===== config.mk =====
export PLATFORM = asap7
export DESIGN_NAME = parallel_to_serial_stream
export DESIGN_NICKNAME = d
export VERILOG_FILES = /design/src/rtl/serializer_pkg.sv /design/src/rtl/parallel_to_serial_stream_beat_counter.sv /design/src/rtl/parallel_to_serial_stream.sv
export SDC_FILE = /design/constraint.sdc
export NUM_CORES = 1
export LEC_CHECK = 0
export BUFFER_PORTS_ARGS = -buffer_cell BUFx4_ASAP7_75t_R
export CORE_AREA = 1 1 5.1 5.3
export CORNER = BC
export CTS_BUF_LIST = BUFx8_ASAP7_75t_R
export DETAILED_ROUTE_END_ITERATION = 12
export DIE_AREA = 0 0 6.1 6.3
export GPL_ROUTABILITY_DRIVEN = 0
export GPL_TIMING_DRIVEN = 0
export PLACE_DENSITY = 0.79
export SKIP_CTS_REPAIR_TIMING = 1
export SYNTH_ARGS = -nofsm -noshare
export SYNTH_HDL_FRONTEND = slang
export SYNTH_SLANG_ARGS = --single-unit
export TNS_END_PERCENT = 1

===== constraint.sdc =====
# times in ps, capacitances in fF
create_clock -name CLK -period 400 [get_ports CLK]
set_input_delay 120 -clock CLK [delete_from_list [all_inputs] [get_ports CLK]]
set_output_delay 120 -clock CLK [all_outputs]
set_load 0.5 [all_outputs]

===== src/rtl/serializer_pkg.sv =====
// Shared types and sizing helpers for the parallel-to-serial stream block.
package serializer_pkg;

  typedef enum logic {IDLE, SHIFT} ser_state_t;

  function automatic int beats(input int width, input int lanes);
    return width / lanes;
  endfunction

  function automatic int cnt_w(input int b);
    return (b > 1) ? $clog2(b) : 1;
  endfunction

endpackage


===== src/rtl/parallel_to_serial_stream_beat_counter.sv =====
// Beat index counter: clear wins over increment, wraps after MAX.
module beat_counter
  import serializer_pkg::*;
#(
  parameter int MAX = 7,
  localparam int CW = cnt_w(MAX + 1)
) (
  input  logic          CLK,
  input  logic          RST,
  input  logic          CLR,
  input  logic          INC,
  output logic [CW-1:0] COUNT,
  output logic          AT_MAX
);

  logic [CW-1:0] count_q;
  logic [CW-1:0] count_d;

  always_comb begin
    count_d = count_q;
    if (CLR) begin
      count_d = '0;
    end else if (INC) begin
      count_d = (count_q == CW'(MAX)) ? '0 : count_q + CW'(1);
    end
  end

  always_ff @(posedge CLK) begin
    if (RST) begin
      count_q <= '0;
    end else begin
      count_q <= count_d;
    end
  end

  assign COUNT  = count_q;
  assign AT_MAX = (count_q == CW'(MAX));

endmodule


===== src/rtl/parallel_to_serial_stream.sv =====
// Streams a WIDTH-bit word out as LANES-bit beats over valid/ready,
// reloading on the last beat so consecutive words run without a bubble.
module parallel_to_serial_stream
  import serializer_pkg::*;
#(
  parameter int WIDTH     = 8,
  parameter int LANES     = 1,
  parameter bit MSB_FIRST = 1'b0
) (
  input  logic             CLK,
  input  logic             RST,
  input  logic [WIDTH-1:0] DATA_IN,
  input  logic             IN_VALID,
  output logic             IN_READY,
  input  logic             ABORT,
  output logic [LANES-1:0] DATA_OUT,
  output logic             OUT_VALID,
  input  logic             OUT_READY,
  output logic             OUT_LAST
);

  localparam int BEATS = beats(WIDTH, LANES);
  localparam int CW    = cnt_w(BEATS);

  if (WIDTH < 1 || LANES < 1 || (WIDTH % LANES) != 0) begin : g_bad_cfg
    $error("WIDTH must be a positive multiple of LANES");
  end

  ser_state_t       state_q;
  ser_state_t       state_d;
  logic [WIDTH-1:0] sreg_q;
  logic [WIDTH-1:0] sreg_d;
  logic [WIDTH-1:0] sreg_shift;
  logic [LANES-1:0] beat;
  logic [CW-1:0]    cnt;
  logic             at_max;
  logic             cnt_clr;
  logic             cnt_inc;
  logic             shifting;
  logic             accept;
  logic             xfer;

  beat_counter #(
    .MAX(BEATS - 1)
  ) u_cnt (
    .CLK   (CLK),
    .RST   (RST),
    .CLR   (cnt_clr),
    .INC   (cnt_inc),
    .COUNT (cnt),
    .AT_MAX(at_max)
  );

  if (MSB_FIRST) begin : g_msb
    assign beat       = sreg_q[WIDTH-1 -: LANES];
    assign sreg_shift = sreg_q << LANES;
  end else begin : g_lsb
    assign beat       = sreg_q[LANES-1:0];
    assign sreg_shift = sreg_q >> LANES;
  end

  assign shifting  = (state_q == SHIFT);
  assign OUT_VALID = shifting;
  assign OUT_LAST  = shifting && at_max;
  assign DATA_OUT  = shifting ? beat : '0;

  // Ready on the last accepted beat so the next word loads in its place.
  assign IN_READY = !RST && !ABORT &&
                    (!shifting || (OUT_READY && OUT_LAST));

  assign accept = IN_VALID && IN_READY;
  assign xfer   = shifting && OUT_READY;

  always_comb begin
    state_d = state_q;
    sreg_d  = sreg_q;
    cnt_clr = 1'b0;
    cnt_inc = 1'b0;
    if (ABORT) begin
      state_d = IDLE;
      sreg_d  = '0;
      cnt_clr = 1'b1;
    end else if (accept) begin
      state_d = SHIFT;
      sreg_d  = DATA_IN;
      cnt_clr = 1'b1;
    end else if (xfer) begin
      if (at_max) begin
        state_d = IDLE;
        sreg_d  = '0;
        cnt_clr = 1'b1;
      end else begin
        sreg_d  = sreg_shift;
        cnt_inc = 1'b1;
      end
    end
  end

  always_ff @(posedge CLK) begin
    if (RST) begin
      state_q <= IDLE;
      sreg_q  <= '0;
    end else begin
      state_q <= state_d;
      sreg_q  <= sreg_d;
    end
  end

endmodule


==> results.md, run 1 <==
Run status:
- The flow ran to the end, and the final reports show no timing, DRC or antenna violations.

Global routing:
- The number of global-route vias before repair came to 622.
- For this run the aggregate overflow at the end of global routing stands at 0.
- The global-route wire length before repair is 244 um.
- Entering global routing, the biggest net connects 9 pins.
- The total global routing track utilization is about 5.1%.

Power and ir drop:
- Power spread over the standard cell area amounts to roughly 10000 nW/um2.
- The largest voltage drop on the vdd net is ~2.8 mV.
- Overall power consumption after layout is estimated at roughly 0.12 mW.
- The analysis attributes to cell leakage a power of about 7.6 nW.

STA:
- The final period demand of the worst path is 312 ps.
- Setup repair after global routing left no endpoint under its margin.
- The part of the cycle the worst path needs is just under 80%.
- The highest achievable clock rate is ~3200 MHz.
- The number of pins exceeding their max-slew limit in the final report is 0.
- The count of final setup violators is 0.
- For the pin with the worst max-slew slack, the measured transition is about 40 ps.
- In this run the tightest slew margin relative to its limit is between 80% and 90%.
- Across the routed clock network, the largest skew measured is between 0.5 and 0.6 ps.
- The final hold violation count is 0.
- The post-route setup TNS is 0 ps.

Cells and area:
- The number of fillers in the final layout is 85.
- Summing all multi-input logic gate instances after layout gives between 4 and 5 um2.
- The sequential cell area is 3.50 um2.
- The antenna diode instance count is 0.
- Cells with a size suffix above 1 make up roughly 52% of the layout.
- The synthesis-to-layout area growth is 37.5%.
- Once layout is done, the placed cells without fillers occupy ~12 um2.
- The net total in the final layout is 95.

Floorplanning:
- The die covers just under 40 um2.
- Once the floorplan was initialized, standard cells occupied between 50% and 60% of the core.
- Pin placement for this block handled 17 I/O pins.
- The site row count is 15.
- The die is around 6.3 um tall.
- From left edge to right edge, the die measures 6.10 um.
- The total area inside the core boundary comes to roughly 16 um2.

Synth:
- The synthesized area divided by synthesized cell count is roughly 0.14 um2.
- After synthesis, the share of flip-flops with an asynchronous set or reset is 0%.
- In the post-synthesis netlist, the cell with the most instances is DFFHQNx1_ASAP7_75t_R.
- In the post-synthesis netlist, the biggest area contributors are DFFHQNx1_ASAP7_75t_R, AO222x2_ASAP7_75t_R, INVx1_ASAP7_75t_R, BUFx6f_ASAP7_75t_R, NOR3x2_ASAP7_75t_R.
- The commonest cells after synthesis are DFFHQNx1_ASAP7_75t_R, INVx1_ASAP7_75t_R, AO222x2_ASAP7_75t_R.
- The post-synth design cell area is approximately 8.6 um2.
- The total number of yosys warnings is 1.
- The number of cells produced by synthesis is 61.
- The share of the Yosys chip area taken by registers is between 40% and 50%.
- Of the post-synthesis cell area, the dominant cell type holds roughly 40%.
- Summed over all instances, the cell type with the most area after synthesis is DFFHQNx1_ASAP7_75t_R.
- The flip-flop and latch count after synthesis is 12.
- The most common flop cell mapped by yosys is DFFHQNx1_ASAP7_75t_R.
- The number of different library cells used by synthesis comes to 22.
- The total nets after synthesis is 74.

Place:
- Input and output buffers added on the ports amount to 16.
- The total half-perimeter wirelength after legalization and detailed placement is ~110 um.
- The standard cell area after detailed placement is approximately 11 um2.

Clocking:
- The clock latency of the later-clocked register in the worst-skew pair is approximately 32 ps.
- Counting along the longest clock path gives a buffer depth of 2.
- The buffer type at the clock tree root is BUFx8_ASAP7_75t_R.
- The number of levels the H-tree was split into is 1.
- The clock edge transition at the registers on the reported setup and hold paths is 9 ps.
- The tree built by TritonCTS fans out to 12 sinks.
- Clock tree synthesis inserted a total of 3 buffers.
- The CTS tree is done.

Critical path:
- The class of the most critical setup path is input pin to primary output.
- The largest fanout on the critical path is 4.
- The kind of launch point of the worst setup path is an input pin.
- For the worst setup path, the data arrival time is 192 ps.
- At the worst endpoint, the required time is around 280 ps.
- The worst setup path is captured at a primary output.

Hold path:
- The path category of the worst min-delay check is register to register.

Route:
- The detailed router finished its first iteration with 12 violations.
- The number of nets still failing antenna checks after routing is 0.
- Dividing the detail-routed wire length by the instance count gives ~1.2 um.
- After detailed routing, the number of remaining DRC violations is 0.
- Summing over every cut layer, the via total after detailed routing is about 600.
- The detailed-router iteration count before antenna repair is 4.
- After detailed routing, the total wire length is around 140 um.
- The routed via count divided by cell count is between 5 and 6.

Flow run:
- The max-capacitance violation count is 0.
worst max-delay path, cell delays in order:
cell                delay [ps]
BUFx4_ASAP7_75t_R           17
AO21x2_ASAP7_75t_R          21
AND2x2_ASAP7_75t_R          16
BUFx4_ASAP7_75t_R           17
through the flow:
step                instances  worst slack [ps]  hold WS [ps]  util (%)
floorplan                  61               127          46.4         -
global placement          107              88.7          47.4      67.5
detailed placement        107              88.6          47.9      67.5
CTS                       111              88.4          48.5      71.7
global route              111              85.3          49.8      71.7
finish                    111              88.2          48.2      71.7
cells by family after synthesis:
group / share of synthesized area, %
compound gates: 23.3
buf+inv: 11.4
flops: 40.9
simple gates: 24.4
routing by layer:
metal | vias up | track usage [%] | wire (um)
M1 | 258 | - | -
M2 | 298 | 11.3 | 57
M3 | 40 | 8.06 | 55
M4 | 12 | 3.10 | 17
M5 | 0 | 2.94 | 6
M6 | 0 | 0 | 0
M7 | - | 0 | 0
flip-flops by register name (all words and copies together) (netlist names):
name / count
sreg_q: 8
u_cnt.COUNT: 3
OUT_VALID: 1
layout make-up:
| type | instances | share of cell area (%) |
|---|---|---|
| clock buffer | 4 | 5.95 |
| multi-input combinational | 34 | 34.7 |
| sequential | 12 | 29.7 |
| inverter | 12 | 4.58 |
| buffer | 3 | 3.72 |
| tap | 30 | 7.43 |
| timing repair buffer | 16 | 13.9 |
layout by cell type, fill, tap and decap left out, drive strengths merged:
cell / Yosys / layout
AND4: 1 / 1
BUF: 3 / 23
OA21: 2 / 2
AO32: 1 / 1
OR2: 1 / 1
INV: 12 / 12
AO222: 7 / 7
OR4: 1 / 1
AND2: 3 / 3
NOR2: 2 / 2
OR3: 4 / 4
NAND2: 2 / 2
AO21: 1 / 1
OAI21: 2 / 2
OA211: 1 / 1
AND3: 4 / 4
NOR3: 2 / 2
DFFHQN: 12 / 12
power breakdown:
group / switching [mW] / total (mW) / internal (mW)
logic: 0.00504 / 0.0128 / 0.00776
registers: 0.000440 / 0.0476 / 0.0471
clock network: 0.0165 / 0.0615 / 0.0450
final timing paths:
kind | slack [ps] | end | cells after the start | startpoint
max | 88 | IN_READY | 4 | OUT_READY
min | 48 | sreg_q[3]$_SDFFE_PP0P_ | 2 | sreg_q[3]$_SDFFE_PP0P_
max reg2reg | 253 | sreg_q[2]$_SDFFE_PP0P_ | 5 | u_cnt.COUNT[0]$_SDFFE_PP0P_
min reg2reg | 48 | sreg_q[3]$_SDFFE_PP0P_ | 2 | sreg_q[3]$_SDFFE_PP0P_
No activity file was read; power rests on OpenSTA's default activity.
==> run 2, diff against run 1 <==
Settings changed: CORE_AREA 1 1 5.1 5.3 to not set, CORE_UTILIZATION set to 49, DIE_AREA 0 0 6.1 6.3 to not set, PLACE_DENSITY 0.79 to 0.78.
Clock period 400 ps to 280 ps, I/O delays scaled along.
==> results.md, run 2 (same netlist as run 1, synthesis figures left out) <==
STA:
- The number of pins exceeding their max-slew limit in the final report came to 0 (unchanged).
- The actual transition at the worst max-transition pin is 38.2 ps (-1.30 ps).
- The final period demand of the worst path is about 240 ps.
- The relative max-transition margin is 88.1% (+0.41 points).
- Setup repair after global routing left no endpoint under its margin.
- The post-route setup TNS is 0 ps (unchanged).
- The highest achievable clock rate is roughly 4200 MHz.
- The count of final setup violators was 0 (unchanged).
- The final hold violation count is 0 (unchanged).
- Dividing the final minimum period by the clock period gives ~86%.
- The final setup skew is 0.754 ps (+0.175 ps).

Floorplanning:
- The vertical die dimension is 6.18 um (-1.9%).
- The site row count is 15 (unchanged).
- The starting density of the core is 51.5% (-0.69 points).
- The total die area came to 38.2 um2 (-0.65%).
- The core area is 16.6 um2 (+1.3%).
- The overall die width came to 6.18 um (+1.3%).
- The count of pins on the block boundary was 17 (unchanged).

Cells and area:
- The synthesis-to-layout area growth is 37.5% (unchanged).
- In the layout the commonest cells are BUFx4_ASAP7_75t_R, DFFHQNx1_ASAP7_75t_R, INVx1_ASAP7_75t_R, AO222x2_ASAP7_75t_R, BUFx8_ASAP7_75t_R.
- The share of the core filled with cells in the final layout was 70.8% (-0.94 points).
- The number of fillers in the final layout is 90 (+5.9%).
- The number of flip-flops in the largest register came to 8 (unchanged).
- The register with the most flip-flops is sreg_q.
- The layout cell share with drive strength beyond 1 is 51.9% (unchanged).
- The net total in the final layout is 95 (unchanged).
- The antenna diode instance count was 0 (unchanged).
- The library cell used most frequently in the layout, excluding fill and tap cells, is BUFx4_ASAP7_75t_R.

Route:
- The number of nets still failing antenna checks after routing is 0 (unchanged).
- The via count was 616 (+1.3%).
- The number of DRC markers in iteration 0 is 27 (+15).
- The DRC violation count after routing is 0 (unchanged).
- The routed via count divided by cell count is 5.55 (+1.3%).
- The detailed-router iteration count before antenna repair is 3 (-1).
- The post-detailed-routing wire length is 144 um (+5.1%).
- The wire length per cell is 1.30 um (+5.1%).

Critical path:
- The critical path goes through BUFx6f, NOR3x2, AO21x2, AND2x2, BUFx4.
- The reg-to-reg critical path endpoint is sreg_q[3]$_SDFFE_PP0P_.
- On the critical path the largest part of the delay comes from flip-flops.
- The reg2reg setup slack is 135 ps (-119 ps).
- The data arrival time at the worst-slack endpoint is 155 ps (-36 ps).
- The required time at the worst-slack endpoint was 196 ps (-84 ps).
- STA classifies the critical path endpoint as a primary output.
- The setup path with the least slack is of type register to primary output.
- On the critical path, the stage with the largest delay is an instance of DFFHQNx1_ASAP7_75t_R.
- The biggest cell delay along the critical path is 38 ps (+17 ps).
- The number of cell instances on the worst register-to-register path is 5 (unchanged).
- The total stage count of the critical path is 5 (+1).
- The largest fanout on the critical path came to 7 (+3).
- The launch point of the worst reg-to-reg path is u_cnt.COUNT[1]$_SDFFE_PP0P_.
- The number of buffer and inverter stages on the critical path was 2 (unchanged).
- The kind of launch point of the worst setup path is a register.

Clocking:
- The clock sink count is 12 (unchanged).
- The maximum number of buffers from clock root to sink is 2 (unchanged).
- The clock edge transition at the registers on the reported setup and hold paths is 9 ps (about the same).
- The TritonCTS buffer count is 3 (unchanged).
- The clock latency of the later-clocked register in the worst-skew pair is 32 ps (about the same).
- The number of levels the H-tree was split into was 1 (unchanged).
- The CTS tree is done.
- The buffer type at the clock tree root is BUFx8_ASAP7_75t_R.

Hold path:
- The path category of the worst min-delay check is register to register.
- The number of stages on the worst hold path is 2 (unchanged).
- The worst hold path begins at sreg_q[6]$_SDFFE_PP0P_.
- The hold-critical path endpoint is sreg_q[6]$_SDFFE_PP0P_.

Global routing:
- The global-route wire length before repair was 250 um (+2.5%).
- The largest net degree at the start of global routing is 9 (unchanged).
- The number of global-route vias before repair came to 628 (+0.96%).
- The total global routing track utilization is 5.60% (+0.54 points).
- The remaining global-route overflow came to 0 (unchanged).

Flow run:
- The max-capacitance violation count is 0 (unchanged).

Place:
- The total half-perimeter wirelength after legalization and detailed placement is 113 um (+3.9%).
- The number of input and output port buffers inserted is 16 (unchanged).

Power and ir drop:
- The reported leakage power was 7.60 nW (unchanged).
- The largest voltage drop on the vdd net is 4.00 mV (+44%).
- The cell area power density is 14800 nW/um2 (+43%).

Run status:
- The run finished with clean final reports.
[run 2: cell counts in the layout (fill, tap and decap cells not counted)]
No cell type changed its count.
[run 2: per-layer routing]
layer  track usage [%]  up-vias  wire, um
M1                   -      258         -
M4                3.04       12        14
M7                   0        -         0
M5                4.08        0        11
M2                12.0      314        57
M3                9.01       32        61
M6                   0        0         0
[run 2: area by class of cell]
| type | count | area [um2] | area share, % |
|---|---|---|---|
| plain buffers | 3 | 0.437 | 3.72 |
| clock buffers | 4 | 0.700 | 5.95 |
| inverters | 12 | 0.539 | 4.58 |
| multi-input cells | 34 | 4.08 | 34.7 |
| flip-flops and latches | 12 | 3.50 | 29.7 |
| well taps | 30 | 0.875 | 7.43 |
| repair buffers | 16 | 1.63 | 13.9 |
[run 2: through the flow]
| stage | std cells | hold slack (ps) | instance area, um2 | setup slack [ps] | power, mW |
|---|---|---|---|---|---|
| after CTS | 111 | 48.3 | 11.8 | 40.7 | 0.175 |
| final | 111 | 48.4 | 11.8 | 40.6 | 0.174 |
| after global placement | 107 | 47.4 | 11.1 | 40.7 | 0.0878 |
| after floorplan | 61 | 46.4 | 8.56 | 79.2 | 0.0793 |
| after detailed placement | 107 | 47.4 | 11.1 | 40.9 | 0.0880 |
| after global routing | 111 | 50.1 | 11.8 | 36.1 | 0.178 |
[run 2: worst max path at each step]
| stage | startpoint | to |
|---|---|---|
| CTS | OUT_READY | IN_READY |
| finish | u_cnt.COUNT[0]$_SDFFE_PP0P_ | IN_READY |
| global route | u_cnt.COUNT[0]$_SDFFE_PP0P_ | IN_READY |
| floorplan | OUT_READY | IN_READY |
| global placement | ABORT | IN_READY |
| detailed placement | OUT_READY | IN_READY |
[run 2: worst reg2reg max path: stages (launching register included)]
cell and delay, ps:
DFFHQNx1_ASAP7_75t_R 37, BUFx6f_ASAP7_75t_R 17, NOR3x2_ASAP7_75t_R 12, AO21x2_ASAP7_75t_R 20
AND3x2_ASAP7_75t_R 28, AO222x2_ASAP7_75t_R 23
[run 2: power breakdown]
group | switching (mW) | internal [mW]
logic | 0.00728 | 0.0111
clock network | 0.0238 | 0.0643
registers | 0.000631 | 0.0673
==> run 3, diff against run 2 <==
Settings changed: RECOVER_POWER set to 25.
==> results.md, run 3 (same netlist as run 1, synthesis figures left out) <==
Floorplanning:
- The overall die width is 6.18 um (unchanged).
- The total die area came to 38.2 um2 (unchanged).
- The vertical die dimension was 6.18 um (unchanged).
- The site row count is 15 (unchanged).
- The starting density of the core was 51.5% (unchanged).
- The count of pins on the block boundary is 17 (unchanged).
- The core area is 16.6 um2 (unchanged).

STA:
- The final period demand of the worst path is 249 ps (+9.49 ps).
- Setup repair after global routing left no endpoint under its margin.
- The highest achievable clock rate came to 4020 MHz (-3.8%).
- The relative max-transition margin is 88.1% (about the same).
- The final setup skew is 0.715 ps (-0.0390 ps).
- The final worst hold slack is 48.4 ps (+0.00240 ps).
- The number of pins exceeding their max-slew limit in the final report is 0 (unchanged).
- The part of the cycle the worst path needs is 88.9% (+3.4 points).
- The post-route setup TNS is 0 ps (unchanged).
- The count of final setup violators is 0 (unchanged).
- The actual transition at the worst max-transition pin was 38.1 ps (-0.0897 ps).
- The final hold violation count is 0 (unchanged).

Global routing:
- The total global routing track utilization is 5.60% (unchanged).
- The number of global-route vias before repair is 628 (unchanged).
- The largest net degree at the start of global routing is 9 (unchanged).
- The global-route wire length before repair is 250 um (unchanged).
- The remaining global-route overflow is 0 (unchanged).

Route:
- The wire length per cell is 1.31 um (+0.69%).
- The routed via count divided by cell count is 5.57 (+0.32%).
- The via count is 618 (+0.32%).
- The number of nets still failing antenna checks after routing is 0 (unchanged).
- The DRC violation count after routing is 0 (unchanged).
- The number of DRC markers in iteration 0 is 29 (+7.4%).
- The detailed-router iteration count before antenna repair is 3 (unchanged).
- The post-detailed-routing wire length is 145 um (+0.69%).

Clocking:
- The CTS tree is done.
- The maximum number of buffers from clock root to sink came to 2 (unchanged).
- The clock sink count came to 12 (unchanged).
- The TritonCTS buffer count is 3 (unchanged).
- The clock latency of the later-clocked register in the worst-skew pair was 32 ps (about the same).
- The root buffer cell chosen for the clock tree is BUFx8_ASAP7_75t_R.
- The number of levels the H-tree was split into is 1 (unchanged).
- The clock edge transition at the registers on the reported setup and hold paths is 9 ps (about the same).

Critical path:
- The largest fanout on the critical path is 7 (unchanged).
- In this run the critical register-to-register path is captured at sreg_q[3]$_SDFFE_PP0P_.
- The reg2reg setup slack is 125 ps (-9 ps).
- The critical path is of the register to primary output type.
- The kind of launch point of the worst setup path is a register.
- The data arrival time at the worst-slack endpoint is 165 ps (+10 ps).
- The required time at the worst-slack endpoint is 196 ps (about the same).
- The biggest cell delay along the critical path is 34 ps (-3 ps).
- The number of cell instances on the worst register-to-register path is 5 (unchanged).
- STA classifies the critical path endpoint as a primary output.
- The critical-path cell with the highest stage delay is DFFHQNx1_ASAP7_75t_R.
- The signal on the critical path passes through BUFx2, NOR3x2, AO21x1, AND2x2, BUFx4.
- The launch point of the worst reg-to-reg path is u_cnt.COUNT[0]$_SDFFE_PP0P_.

Flow run:
- The max-capacitance violation count came to 0 (unchanged).

Place:
- The number of input and output port buffers inserted was 16 (unchanged).
- The placed instance count is 107 (unchanged).
- The total half-perimeter wirelength after legalization and detailed placement is 113 um (unchanged).

Cells and area:
- The sequential cell area is 3.50 um2 (unchanged).
- Ranked by flip-flop count, first place goes to sreg_q.
- The layout cell share with drive strength beyond 1 is 50.6% (-1.2 points).
- The net total in the final layout is 95 (unchanged).
- The multi-input logic area is 4.07 um2 (-0.36%).
- The number of flip-flops in the largest register is 8 (unchanged).
- The number of fillers in the final layout is 91 (+1.1%).
- The antenna diode instance count was 0 (unchanged).
- The most common library cell in the layout ignoring fill and taps is BUFx4_ASAP7_75t_R.
- The top cell types in the final layout, fill and taps aside, are BUFx4_ASAP7_75t_R, DFFHQNx1_ASAP7_75t_R, INVx1_ASAP7_75t_R, AO222x2_ASAP7_75t_R, BUFx8_ASAP7_75t_R.
- Relative to the synthesized area, the layout overhead comes to 36.5%.
- The non-filler instance count after layout was 111 (unchanged).

Power and ir drop:
- The largest voltage drop on the vdd net is 4.00 mV (about the same).
- The reported leakage power is 7.36 nW (-3.2%).
- The cell area power density is 14900 nW/um2 (+0.59%).
- The overall power of the completed layout was 0.174 mW (-0.16%).

Hold path:
- The hold-critical path endpoint is sreg_q[1]$_SDFFE_PP0P_.
- The path category of the worst min-delay check is register to register.
- The number of stages on the worst hold path is 2 (unchanged).
- In this run the most critical hold path is launched from sreg_q[1]$_SDFFE_PP0P_.

Run status:
- The run finished with clean final reports.
## run 3: changes by cell type in the layout (fill, tap and decap cells not counted)
cell / previous run / this run
AO21x1_ASAP7_75t_R: 0 / 1
BUFx2_ASAP7_75t_R: 0 / 1
AO21x2_ASAP7_75t_R: 1 / 0
BUFx6f_ASAP7_75t_R: 3 / 2
## run 3: stage by stage
step           utilization [%]  instance area, um2  worst slack (ps)
2_1_floorplan                -                8.56              79.2
3_3_place_gp              66.6                11.1              40.7
3_5_place_dp              66.6                11.1              40.9
4_1_cts                   70.8                11.8              40.7
5_1_grt                   70.3                11.7              26.5
6_report                  70.3                11.7              31.1
## run 3: area by class of cell
class	count	area share, %
Tap cell	30	7.49
Inverter	12	4.62
Clock buffer	4	5.99
Buffer	3	3.12
Timing Repair Buffer	16	14.0
Sequential cell	12	30.0
Multi-Input combinational cell	34	34.8
## run 3: worst max path at each step
stage                           startpoint        to  slack (ps)  cells after the start
5_1_grt        u_cnt.COUNT[0]$_SDFFE_PP0P_  IN_READY          26                      5
6_report       u_cnt.COUNT[0]$_SDFFE_PP0P_  IN_READY          31                      5
2_1_floorplan                    OUT_READY  IN_READY          79                      2
3_3_place_gp                         ABORT  IN_READY          41                      4
4_1_cts                          OUT_READY  IN_READY          41                      4
3_5_place_dp                     OUT_READY  IN_READY          41                      4
## run 3: report_power, final
part / internal (mW) / switching (mW)
Sequential: 0.0673 / 0.000623
Clock: 0.0643 / 0.0237
Combinational: 0.0110 / 0.00729
## run 3: layer usage
| metal | wire length [um] | global-route usage [%] | share of wire (%) | up-vias |
|---|---|---|---|---|
| M1 | - | - | - | 258 |
| M2 | 58 | 12.0 | 40 | 318 |
| M3 | 61 | 9.01 | 42 | 30 |
| M4 | 14 | 3.04 | 9.7 | 12 |
| M5 | 11 | 4.08 | 7.6 | 0 |
| M6 | 0 | 0 | 0 | 0 |
| M7 | 0 | 0 | 0 | - |
## run 3: critical path: cells and delay by family, from the launching register on
kind                   cells  cell delay (ps)
and+or+nand+nor            2               31
DFF                        1               34
AOI/OAI and AO/OA          1               23
buffers and inverters      2               43
